$ cat config.mk
export PLATFORM = ihp-sg13g2
export DESIGN_NAME = cache_refill_ctrl
export DESIGN_NICKNAME = d
export VERILOG_FILES = /design/src/rtl/cache_refill_ctrl_pkg.sv /design/src/rtl/cache_refill_ctrl_counter.sv /design/src/rtl/cache_refill_ctrl.sv
export SDC_FILE = /design/constraint.sdc
export NUM_CORES = 1
export LEC_CHECK = 0
export ABC_AREA = 1
export ABC_CLOCK_PERIOD_IN_PS = 1710
export BUFFER_PORTS_ARGS = -buffer_cell sg13g2_buf_1
export CAP_MARGIN = 20
export CORE_MARGIN = 25
export CORE_UTILIZATION = 50
export DETAILED_ROUTE_END_ITERATION = 16
export GPL_ROUTABILITY_DRIVEN = 0
export GPL_TIMING_DRIVEN = 0
export PLACE_DENSITY = 0.88
export SLEW_MARGIN = 20
export SYNTH_ARGS = -nofsm -noshare
export SYNTH_HDL_FRONTEND = slang
export SYNTH_SLANG_ARGS = --single-unit
$ cat constraint.sdc
create_clock -name clk -period 1.71 [get_ports clk]
set_clock_uncertainty 0.05 [all_clocks]
set_input_delay 0.342 -clock clk [delete_from_list [all_inputs] [get_ports clk]]
set_output_delay 0.342 -clock clk [all_outputs]
set_load 0.005 [all_outputs]
$ cat src/rtl/cache_refill_ctrl_pkg.sv
// Shared definitions for the cache line refill sequencer: block geometry,
// FSM state encoding and address-split helpers.
package cache_refill_ctrl_pkg;

  localparam int unsigned OFFSET_W        = 3;
  localparam int unsigned WORDS_PER_BLOCK = 8;

  typedef enum logic [1:0] {
    IDLE,
    FILL,
    WRITE,
    DONE
  } refill_state_e;

  // Helpers work on a zero-extended 32-bit address; callers size-cast the result.
  function automatic logic [31:0] addr_offset(input logic [31:0] addr);
    return addr & (WORDS_PER_BLOCK - 1);
  endfunction

  function automatic logic [31:0] addr_index(input logic [31:0] addr, input int unsigned index_w);
    return (addr >> OFFSET_W) & ((32'd1 << index_w) - 32'd1);
  endfunction

  function automatic logic [31:0] addr_tag(input logic [31:0] addr, input int unsigned index_w);
    return addr >> (OFFSET_W + index_w);
  endfunction

endpackage

$ cat src/rtl/cache_refill_ctrl_counter.sv
// Word position tracker for a refill: wrapping block offset plus a count of
// words already written.
module cache_refill_ctrl_counter
  import cache_refill_ctrl_pkg::*;
(
  input  logic                clk,
  input  logic                rst,
  input  logic                load,
  input  logic [OFFSET_W-1:0] load_off,
  input  logic                inc,
  output logic [OFFSET_W-1:0] cur_off,
  output logic [OFFSET_W-1:0] cnt,
  output logic                last
);

  logic [OFFSET_W-1:0] cur_off_q, cur_off_d;
  logic [OFFSET_W-1:0] cnt_q, cnt_d;

  always_comb begin
    cur_off_d = cur_off_q;
    cnt_d     = cnt_q;
    if (load) begin
      cur_off_d = load_off;
      cnt_d     = '0;
    end else if (inc) begin
      // Offset width equals log2 of the block size, so natural overflow wraps 7 -> 0.
      cur_off_d = cur_off_q + OFFSET_W'(1);
      cnt_d     = cnt_q + OFFSET_W'(1);
    end
  end

  always_ff @(posedge clk) begin
    if (rst) begin
      cur_off_q <= '0;
      cnt_q     <= '0;
    end else begin
      cur_off_q <= cur_off_d;
      cnt_q     <= cnt_d;
    end
  end

  assign cur_off = cur_off_q;
  assign cnt     = cnt_q;
  assign last    = (cnt_q == OFFSET_W'(WORDS_PER_BLOCK - 1));

endmodule

$ cat src/rtl/cache_refill_ctrl.sv
// Cache line refill sequencer: fetches an 8-word block critical-word-first
// with wrap-around, writes each word, then writes tag/valid and pulses done.
module cache_refill_ctrl
  import cache_refill_ctrl_pkg::*;
#(
  parameter int unsigned ADDR_W  = 16,
  parameter int unsigned DATA_W  = 16,
  parameter int unsigned INDEX_W = 4
) (
  input  logic                             clk,
  input  logic                             rst,
  input  logic                             miss_req,
  input  logic [ADDR_W-1:0]                miss_addr,
  output logic                             mem_req,
  output logic [ADDR_W-1:0]                mem_addr,
  input  logic                             mem_valid,
  input  logic [DATA_W-1:0]                mem_data,
  output logic                             fill_we,
  output logic [OFFSET_W-1:0]              fill_offset,
  output logic [INDEX_W-1:0]               fill_index,
  output logic [DATA_W-1:0]                fill_data,
  output logic                             fill_tag_we,
  output logic [ADDR_W-OFFSET_W-INDEX_W-1:0] fill_tag,
  output logic                             crit_ready,
  output logic                             busy,
  output logic                             done
);

  localparam int unsigned TAG_W = ADDR_W - OFFSET_W - INDEX_W;

  refill_state_e state_q, state_d;
  logic [TAG_W-1:0]    tag_q, tag_d;
  logic [INDEX_W-1:0]  index_q, index_d;
  logic [DATA_W-1:0]   data_q, data_d;

  logic                ctr_load, ctr_inc, ctr_last;
  logic [OFFSET_W-1:0] ctr_load_off, cur_off, cnt;

  cache_refill_ctrl_counter u_counter (
    .clk      (clk),
    .rst      (rst),
    .load     (ctr_load),
    .load_off (ctr_load_off),
    .inc      (ctr_inc),
    .cur_off  (cur_off),
    .cnt      (cnt),
    .last     (ctr_last)
  );

  always_comb begin
    state_d      = state_q;
    tag_d        = tag_q;
    index_d      = index_q;
    data_d       = data_q;
    ctr_load     = 1'b0;
    ctr_inc      = 1'b0;
    ctr_load_off = OFFSET_W'(addr_offset(32'(miss_addr)));
    mem_req      = 1'b0;
    mem_addr     = '0;
    fill_we      = 1'b0;
    fill_offset  = '0;
    fill_index   = '0;
    fill_data    = '0;
    fill_tag_we  = 1'b0;
    fill_tag     = '0;
    crit_ready   = 1'b0;
    done         = 1'b0;

    case (state_q)
      IDLE: begin
        if (miss_req) begin
          tag_d    = TAG_W'(addr_tag(32'(miss_addr), INDEX_W));
          index_d  = INDEX_W'(addr_index(32'(miss_addr), INDEX_W));
          ctr_load = 1'b1;
          state_d  = FILL;
        end
      end
      FILL: begin
        mem_req  = 1'b1;
        mem_addr = {tag_q, index_q, cur_off};
        if (mem_valid) begin
          data_d  = mem_data;
          state_d = WRITE;
        end
      end
      WRITE: begin
        fill_we     = 1'b1;
        fill_data   = data_q;
        fill_offset = cur_off;
        fill_index  = index_q;
        crit_ready  = (cnt == '0);
        ctr_inc     = 1'b1;
        state_d     = ctr_last ? DONE : FILL;
      end
      DONE: begin
        fill_tag_we = 1'b1;
        done        = 1'b1;
        fill_tag    = tag_q;
        fill_index  = index_q;
        state_d     = IDLE;
      end
      default: state_d = IDLE;
    endcase
  end

  always_ff @(posedge clk) begin
    if (rst) begin
      state_q <= IDLE;
      tag_q   <= '0;
      index_q <= '0;
      data_q  <= '0;
    end else begin
      state_q <= state_d;
      tag_q   <= tag_d;
      index_q <= index_d;
      data_q  <= data_d;
    end
  end

  assign busy = (state_q != IDLE);

endmodule

* Yosys cells after proc, flatten, opt, wreduce, memory -nomap -nowiden *
Cells that the tools add are included.

word-level totals
  input bits = 36
  output and inout port bits = 54
  logic and storage cells = 40
  register bits = 37

operators by class
  mux-type cells = 17
  reduce and logical (&&, ||, !) cells = 9
  add/sub/neg operators = 2
  equal/unequal tests = 6

operators with widths
  cell                                                                    number
  16-bit 2-to-1 mux                                                       2
  3-bit 2-to-1 mux                                                        3
  9-bit 2-to-1 mux                                                        1
  2-bit case mux with 4 select lines                                      1
  3-bit by 1-bit adder with 3-bit output (second input constant)          2
  1-bit 2-to-1 mux                                                        6
  2-bit 2-to-1 mux                                                        3
  2-bit AND reduction                                                     3
  2-bit equality test (second input constant)                             2
  4-bit 2-to-1 mux                                                        1
  2-bit != test (second input constant)                                   2
  2-bit nonzero test                                                      2
  2-bit OR reduction                                                      2
  3-bit equality test (second input constant)                             1
  3-bit zero test                                                         1
  2-bit by 1-bit equality test with 1-bit output (second input constant)  1
  2-bit zero test                                                         1

* Depth between registers and ports, before layout *
Gate-level depths: netlist of run 1.

  depth after elaboration = 4
  depth in mapped cells = 7
  gate-level depth less buffers = 7

* Cells and area by module *
Synthesis of run 1 repeated with hierarchy kept, for this count alone.

second synthesis, totals
  cells, all modules = 318
  area, all modules = 3,930.0 µm²

modules (own cells, without submodules)
  module                     cells each  sequential area each (µm²)  instances  area each (µm²)
  cache_refill_ctrl          280         1,518.7                     1          3,374.8
  cache_refill_ctrl_counter  38          293.9                       1          555.2

* Least setup slack after synthesis of run 1 *
OpenSTA, ideal clock, no wires.

  path type = reg-to-output
  start point = register state_q[1]
  end point = output crit_ready
  stages on the path, launching flop included = 6
  data required time = 1,318 ps
  path buffers = 1
  slack = 609 ps
  arrival time = 709 ps
  cell sequence = dfrbpq_1 -> inv_2 -> nor2_2 -> inv_1 -> buf_2 -> nor4_1

between the ends
  word-level cells in the longest chain between the ends = 2

ends and longest elaborated chain
  element                 line                      text
  start, declared         cache_refill_ctrl.sv:31   refill_state_e state_q, state_d;
  start signal, assigned  cache_refill_ctrl.sv:113  state_q <= state_d;
  2-bit equality test     cache_refill_ctrl.sv:69   case (state_q)
  1-bit 2-to-1 mux        cache_refill_ctrl.sv:69
  end, declared           cache_refill_ctrl.sv:24   output logic crit_ready,

Every way passes these cells.

* Worst setup path in the final report of run 1 *
  start point = register state_q[1]
  end point = output mem_addr[6]

between the ends
  word-level cells in the longest chain between the ends = 2

ends and longest elaborated chain
  element                                         line                     text
  2-bit by 1-bit equality test with 1-bit output  cache_refill_ctrl.sv:69
  16-bit 2-to-1 mux                               cache_refill_ctrl.sv:69
  end, declared                                   cache_refill_ctrl.sv:15  output logic [ADDR_W-1:0] mem_addr,

Every way passes these cells.

==> flow_summary.ini, run 1 <==
[logic_synthesis]
ys_ff_latch = 37
syn-instance-count = 242
synth_cell_types = 19
synth_warnings = 1
synth_area_per_cell_um2 = 14.31
netlist_area_um2 = 3464
ys_seq_area_share_pct = 52.33

[final_layout]
multiInputGateArea_um2 = 1274
final_cell_area_um2 = 4645
drive_above_1_share_pct = 6.091
fill_cells = 355
syn2layout_area_growth_pct = 34.10
diodes = 0
final_nets = 429
final_cell_count_no_fill = 394
final-seq-area_um2 = 1814

[cts]
cts_tree = done
cts_buffer_depth = 2
postCtsSetupBuffers = 0
clk_pin_slew_ns = 0.04
htree_num_levels = 3
cts_root_buf = buf_4
clk_latency_ns = 0.22
cts_buffers = 9
clock_sinks = 37

[place]
hpwl_mm = 7.894
placedCellCount = 382
place_area_um2 = 4480
numPortBuffers = 89

[die]
fp.dieH_um = 133.2
io_pins = 90
core_um2 = 6554
fp-row-count = 21
start_util_pct = 52.85
dieArea_um2 = 17750
taps = 0
die_w_um = 133.2

[detailed_routing]
drt_first_pass_iters = 4
drtAntennaViolNets = 0
wire_per_inst_um = 23.69
drt_iter0_markers = 118
wl_mm = 9.333
route.vias.total = 1949
route.detailed.drc = 0
drt-vias-per-instance = 4.947

[grt]
grt_max_degree = 9
antenna_found_initial = 0
grt_use_total_pct = 7.345
grt_pass1_wl_mm = 14.05
overflow = 0
grt_pass1_vias = 2003

[sta]
timing_hold_violations_final = 0
drv_fanout = 0
worstMarginPinSlew_ns = 0.1925
timing.final.crit_share_pct = 92.53
setup_tns_ns = 0
holdWs_ns = 0.2264
fin_crit_ns = 1.582
relSlewSlack_pct = 92.32
slew_viol_final = 0
rsz0062_at_grt = no
fmax_mhz = 632.0
finalSetupViolCount = 0

[outcome]
outcome = finished, final reports clean

[worst_setup_path]
cp_max_fo = 8
path_common_cell = buf_1
required_ns = 1.32
reg2reg_slack_ns = 0.34
critPathKind = flip-flop to output port
cp.arrival_ns = 1.19
cpPeakStageDelay_ns = 0.23
critPathLaunchType = flip-flop
reg2regPathDepth = 7
end_kind = output port
critPathSlowestCell = dfrbpq_2
path_cells = inv_2, nand2_2, buf_1, buf_1, buf_1, nor2_1, buf_1

[power_and_ir_drop]
leakage_nw = 134.5
pwr_density_cell_nw_per_um2 = 404.3
power_w = 0.001878
peakVddDrop_mv = 4.016

[run]
drv_cap = 0

[hold_path]
hold_path.class = input pin to flip-flop
min_path_cells = 3
==> placed cells by master, fill, tap and decap left out, drive strengths merged <==
cell / count
dfrbpq: 37
tiehi: 37
nand2: 16
a21oi: 35
inv: 48
nor2: 34
nor4: 1
buf: 126
nor3: 3
o21ai: 31
nor2b: 19
nand3: 2
nand2b: 2
xnor2: 3
==> cell type report <==
class	instances	area share, %
sequential	37	39.06
multi-input combinational	146	27.42
timing repair buffer	104	16.37
tie	37	5.781
inverter	45	5.312
buffer	13	2.891
clock buffer	9	2.813
clock inverter	3	0.3516
==> through the flow <==
stage,worst slack [ns],utilization (%)
final,0.1278,70.87
after global routing,0.006184,70.87
after CTS,0.03881,70.65
after detailed placement,0.1654,68.36
after global placement,0.3883,66.69
after floorplan,0.6090,-
==> report_power, final <==
group | switching, W | internal (W) | total [W]
logic | 0.000128 | 0.0000819 | 0.000210
clock network | 0.000198 | 0.000198 | 0.000396
registers | 0.0000219 | 0.00125 | 0.00127
==> state kept, by name (all words and copies together) (netlist names) <==
| name | count |
|---|---|
| tag_q | 9 |
| data_q | 16 |
| index_q | 4 |
| u_counter.cur_off | 3 |
| state_q | 2 |
| u_counter.cnt | 3 |
==> cells in the mapped netlist <==
cell	number	share of area, %
a21oi_1	35	9.2
nor4_1	1	0.31
dfrbpq_1	37	52
nand2_1	15	3.1
nor2_1	32	6.7
xnor2_1	3	1.3
buf_2	4	1.0
inv_1	44	6.9
nand3_1	2	0.52
tiehi	1	0.21
inv_2	1	0.21
buf_1	7	1.5
nor2_2	2	0.63
nand2_2	1	0.31
buf_8	2	1.4
nor2b_1	19	5.0
nor3_1	3	0.79
nand2b_1	2	0.52
o21ai_1	31	8.1
==> logic make-up (layout without fill, tap and decap cells) <==
| family | Yosys count | in the layout | synth area share (%) |
|---|---|---|---|
| simple gates | 77 | 77 | 17.92 |
| compound gates | 66 | 66 | 17.29 |
| buf+inv | 58 | 174 | 11.00 |
| flops | 37 | 37 | 52.33 |
| xor+xnor | 3 | 3 | 1.257 |
| other cells | 1 | 37 | 0.2095 |
==> worst paths after layout <==
check / start / endpoint
hold / removal: mem_data[10] / data_q[10]
setup / recovery: state_q[1] / mem_addr[6]
setup reg to reg: state_q[1] / tag_q[1]
hold reg to reg: index_q[0] / index_q[0]
==> what timing repair did <==
item                                    4_1_cts  5_1_grt
endpoints found under the setup margin       10        9
cloned                                        0        0
resized for setup                             2        3
hold buffers                                  0        0
==> critical path, delay by kind of cell (launching register included) <==
kind | cells | cell delay [ns]
buf+inv | 5 | 0.64
flops | 1 | 0.23
simple gates | 2 | 0.11
==> metal layers <==
metal / share of wire [%] / up-vias / GRT usage, % / wire length, um
Metal1: - / 1053 / - / -
Metal5: 0 / - / 0 / 0
Metal4: 2.6 / 0 / 0.02599 / 246
Metal3: 40 / 49 / 10.15 / 3702
Metal2: 58 / 847 / 20.41 / 5383
Power figures use the tool's default switching activity.
==> inputs of run 2 (changes only) <==
--- a/config.mk
+++ b/config.mk
@@ -15,6 +15,7 @@
 export GPL_ROUTABILITY_DRIVEN = 0
 export GPL_TIMING_DRIVEN = 0
 export PLACE_DENSITY = 0.88
+export SETUP_SLACK_MARGIN = 0.4
 export SLEW_MARGIN = 20
 export SYNTH_ARGS = -nofsm -noshare
 export SYNTH_HDL_FRONTEND = slang
==> flow_summary.ini, run 2 (synthesis gave the netlist of run 1 again) <==
[die]
die_w_um = 133.2
taps = 0
core_um2 = 6554
dieArea_um2 = 17750
fp-row-count = 21
start_util_pct = 52.85
io_pins = 90
fp.dieH_um = 133.2

[worst_setup_path]
reg2reg_slack_ns = 0.19
critPathKind = flip-flop to output port
required_ns = 1.32
cp_max_fo = 4
end_kind = output port
critPathLaunchType = flip-flop
cp.arrival_ns = 1.13

[grt]
grt_pass1_vias = 2178
overflow = 0
grt_pass1_wl_mm = 15.85
antenna_found_initial = 0
grt_use_total_pct = 8.300
grt_max_degree = 9

[final_layout]
final_cell_area_um2 = 5300
final_common_cell = buf_1
final_cell_count_no_fill = 425
syn2layout_area_growth_pct = 53.01
final-seq-area_um2 = 1816
multiInputGateArea_um2 = 1343
mostFrequentLayoutCells = 92 x buf_1, 45 x inv_1, 39 x buf_2
final_nets = 460
final_core_util_pct = 80.87
reg.largest.list = data_q: 16 flops, tag_q: 9 flops, index_q: 4 flops
drive_above_1_share_pct = 21.88
diodes = 0
fill_cells = 249
top_register = data_q
largest_register_ffs = 16

[sta]
timing.final.crit_share_pct = 89.02
drv_fanout = 0
slew_viol_final = 0
holdWs_ns = 0.2208
fmax_mhz = 656.9
rsz0062_at_grt = yes
timing_hold_violations_final = 0
worstMarginPinSlew_ns = 0.1794
setup_tns_ns = 0
fin_crit_ns = 1.522
finalSetupViolCount = 0
relSlewSlack_pct = 92.85

[cts]
cts_buffers = 9
clock_sinks = 37
cts_buffer_depth = 2
cts_tree = done
clk_latency_ns = 0.23
cts_root_buf = buf_4
clk_pin_slew_ns = 0.04
htree_num_levels = 3

[power_and_ir_drop]
switching_share_pct = 20.38
power.share.clock_pct = 20.8
peakVddDrop_mv = 3.681
combPwrFrac_pct = 15.5
pwr_density_cell_nw_per_um2 = 377.6
leakage_nw = 119.8
p_int_w = 0.001593
seq_power_share_pct = 63.7
p_sw_w = 0.0004079

[detailed_routing]
wl_mm = 11.48
drt-vias-per-instance = 5.313
route.vias.total = 2258
drt_first_pass_iters = 4
wire_per_inst_um = 27.02
drtAntennaViolNets = 0
drt_iter0_markers = 214
route.detailed.drc = 0

[run]
drv_cap = 0

[place]
numPortBuffers = 89
place_area_um2 = 4480
hpwl_mm = 7.894
placedCellCount = 382

[hold_path]
hold_path.class = input pin to flip-flop

[outcome]
outcome = finished, final reports clean
[run 2: changes by cell type in the layout (fill, tap and decap cells not counted), sizes merged]
cell  previous run  this run
buf            126       157
[run 2: repair_timing]
item                       4_1_cts  5_1_grt
setup buffers                   25        6
pin swaps                        2        5
setup endpoints to repair       66       71
hold buffers                     0        0
resized for setup               46       54
[run 2: area by class of cell]
cell class	instances	area share, %
Inverter	45	4.930
Buffer	13	3.560
Clock inverter	3	0.3081
Timing Repair Buffer	135	24.07
Sequential cell	37	34.27
Multi-Input combinational cell	146	25.33
Tie cell	37	5.067
Clock buffer	9	2.465
[run 2: final timing paths]
kind / startpoint / end / cells past startpoint
setup / recovery: state_q[1] / fill_data[12] / 10
hold reg to reg: index_q[3] / index_q[3] / 2
hold / removal: mem_data[10] / data_q[10] / 3
setup reg to reg: state_q[1] / u_counter.cur_off[0] / 17
[run 2: stage by stage]
stage                     total power [W]  setup slack (ns)
after floorplan                  0.001404            0.6090
after detailed placement         0.001491            0.1654
after global placement           0.001468            0.3883
after global routing             0.002082           0.08758
final                            0.002001            0.1877
after CTS                        0.001920            0.3025
[run 2: critical path, cell delays in order (launching register included)]
cell,delay [ns]
dfrbpq_2,0.21
inv_4,0.03
nor2_2,0.07
buf_1,0.10
buf_8,0.08
inv_4,0.03
buf_8,0.07
buf_16,0.07
buf_1,0.08
nor2b_1,0.07
buf_2,0.09
[run 2: metal layers]
metal / track usage (%) / vias up / routed length [um]
Metal5: 0 / - / 0
Metal2: 23.08 / 1028 / 6516
Metal4: 0.7278 / 0 / 834
Metal3: 10.92 / 120 / 4131
Metal1: - / 1110 / -
[run 2: power groups by stage]
stage	clock (W)	sequential, W	combinational (W)
2_1_floorplan	0	0.00128	0.000126
3_3_place_gp	0	0.00128	0.000185
3_5_place_dp	0	0.00128	0.000206
4_1_cts	0.000401	0.00127	0.000247
5_1_grt	0.000466	0.00128	0.000340
6_report	0.000417	0.00127	0.000310
==> inputs of run 3 (changes only) <==
--- a/config.mk
+++ b/config.mk
@@ -10,11 +10,11 @@
 export BUFFER_PORTS_ARGS = -buffer_cell sg13g2_buf_1
 export CAP_MARGIN = 20
 export CORE_MARGIN = 25
-export CORE_UTILIZATION = 50
+export CORE_UTILIZATION = 45
 export DETAILED_ROUTE_END_ITERATION = 16
 export GPL_ROUTABILITY_DRIVEN = 0
 export GPL_TIMING_DRIVEN = 0
-export PLACE_DENSITY = 0.88
+export PLACE_DENSITY = 0.81
 export SETUP_SLACK_MARGIN = 0.4
 export SLEW_MARGIN = 20
 export SYNTH_ARGS = -nofsm -noshare
==> flow_summary.ini, run 3 (synthesis gave the netlist of run 1 again) <==
[sta]
timing_hold_violations_final = 0
holdWs_ns = 0.2264
slew_viol_final = 0
fin_crit_ns = 1.532
rsz0062_at_grt = yes
timing.final.crit_share_pct = 89.61
drv_fanout = 0
finalSetupViolCount = 0
setup_tns_ns = 0
fmax_mhz = 652.6
relSlewSlack_pct = 92.05
worstMarginPinSlew_ns = 0.1992

[final_layout]
top_register = data_q
final_nets = 470
syn2layout_area_growth_pct = 57.20
mostFrequentLayoutCells = 83 x buf_1, 51 x buf_2, 45 x inv_1
drive_above_1_share_pct = 24.60
final_common_cell = buf_1
final_cell_count_no_fill = 435
diodes = 0
largest_register_ffs = 16
reg.largest.list = data_q: 16 flops, tag_q: 9 flops, index_q: 4 flops
final_core_util_pct = 75.36

[worst_setup_path]
crit_end = u_counter.cur_off[0]
path_cells = inv_4, nor2_2, buf_1, buf_1, buf_2, buf_2, buf_1, buf_1, buf_1, buf_1, buf_1, buf_1, buf_1, buf_2, buf_2, xnor2_1, a21oi_1
reg2reg_slack_ns = 0.18
critPathLaunchType = flip-flop
critPathBufInv = 14
required_ns = 1.76
path_delay_family = buffers and inverters
critPathSlowestCell = dfrbpq_2
cp.arrival_ns = 1.59
cp.depth = 17
reg2regPathDepth = 17
end_kind = flip-flop
r2r-start = state_q[1]
path_common_cell = buf_1
reg2reg_to = u_counter.cur_off[0]
cp_max_fo = 2
critPathKind = flip-flop to flip-flop
startpoint = state_q[1]
cpPeakStageDelay_ns = 0.21

[grt]
grt_pass1_wl_mm = 14.77
grt_max_degree = 9
grt_use_total_pct = 7.088
antenna_found_initial = 0
grt_pass1_vias = 2103
overflow = 0

[die]
die_w_um = 137.7
core_um2 = 7225
taps = 0
fp.dieH_um = 137.7
start_util_pct = 47.94
io_pins = 90
fp-row-count = 22
dieArea_um2 = 18970

[power_and_ir_drop]
pwr_density_cell_nw_per_um2 = 363.7
power_w = 0.001980
peakVddDrop_mv = 4.366
leakage_nw = 150.9

[cts]
clk_pin_slew_ns = 0.04
htree_num_levels = 3
cts_tree = done
cts_root_buf = buf_4
clk_latency_ns = 0.22
cts_buffers = 9
clock_sinks = 37
cts_buffer_depth = 2

[detailed_routing]
route.detailed.drc = 0
drt-vias-per-instance = 4.936
wire_per_inst_um = 23.80
route.vias.total = 2147
drt_iter0_markers = 209
drt_first_pass_iters = 4
wl_mm = 10.35
drtAntennaViolNets = 0

[run]
drv_cap = 0

[place]
placedCellCount = 382
numPortBuffers = 89
hpwl_mm = 7.691

[hold_path]
hold_path.class = input pin to flip-flop

[outcome]
outcome = finished, final reports clean
## run 3: cell types whose count changed in the layout (fill, tap and decap cells not counted), sizes merged
cell / previous run / this run
buf: 157 / 167
## run 3: how the worst min path moves through the flow
stage,start,endpoint,cells after the start
6_report,mem_data[1],data_q[1],3
5_1_grt,mem_data[8],data_q[8],3
4_1_cts,mem_data[5],data_q[5],3
3_5_place_dp,u_counter.cnt[1],u_counter.cnt[1],2
3_3_place_gp,u_counter.cnt[1],u_counter.cnt[1],2
2_1_floorplan,u_counter.cnt[1],u_counter.cnt[1],2
## run 3: worst register-to-register path: stages, from the launching register on
cell and delay (ns):
dfrbpq_2 0.21, inv_4 0.03, nor2_2 0.06, buf_1 0.08
buf_1 0.07, buf_2 0.08, buf_2 0.07, buf_1 0.06
buf_1 0.06, buf_1 0.06, buf_1 0.06, buf_1 0.06
buf_1 0.06, buf_1 0.07, buf_2 0.08, buf_2 0.08
xnor2_1 0.09, a21oi_1 0.07
## run 3: layout make-up
class | count | area, um2
clock inverter | 3 | 16.33
buffer | 13 | 181.4
tie | 37 | 268.5
timing repair buffer | 145 | 1448
sequential | 37 | 1816
fill | 329 | 1780
clock buffer | 9 | 130.6
inverter | 45 | 257.6
multi-input combinational | 146 | 1326
## run 3: timing repair
| action | CTS | global route |
|---|---|---|
| hold buffers | 0 | 0 |
| hold endpoints to repair | 0 | 0 |
| setup buffers | 24 | 17 |
| setup endpoints to repair | 51 | 75 |
| gates resized for setup | 61 | 58 |
| pin swaps | 2 | 5 |
## run 3: power breakdown
group | internal, W | switching [W]
registers | 0.00125 | 0.0000217
logic | 0.000153 | 0.000155
clock network | 0.000198 | 0.000203
## run 3: routing by layer
| metal | vias to the layer above | GRT usage, % | wire [um] |
|---|---|---|---|
| Metal2 | 926 | 17.80 | 5221 |
| Metal5 | - | 0 | 24 |
| Metal1 | 1134 | - | - |
| Metal3 | 79 | 11.25 | 4591 |
| Metal4 | 8 | 0.02351 | 516 |
## run 3: metrics by stage
stage               instance area [um2]  setup WS [ns]
CTS                                5080         0.2938
global route                       5445        0.03803
global placement                   4371         0.3590
detailed placement                 4480         0.1528
finish                             5445         0.1778
floorplan                          3725         0.6090
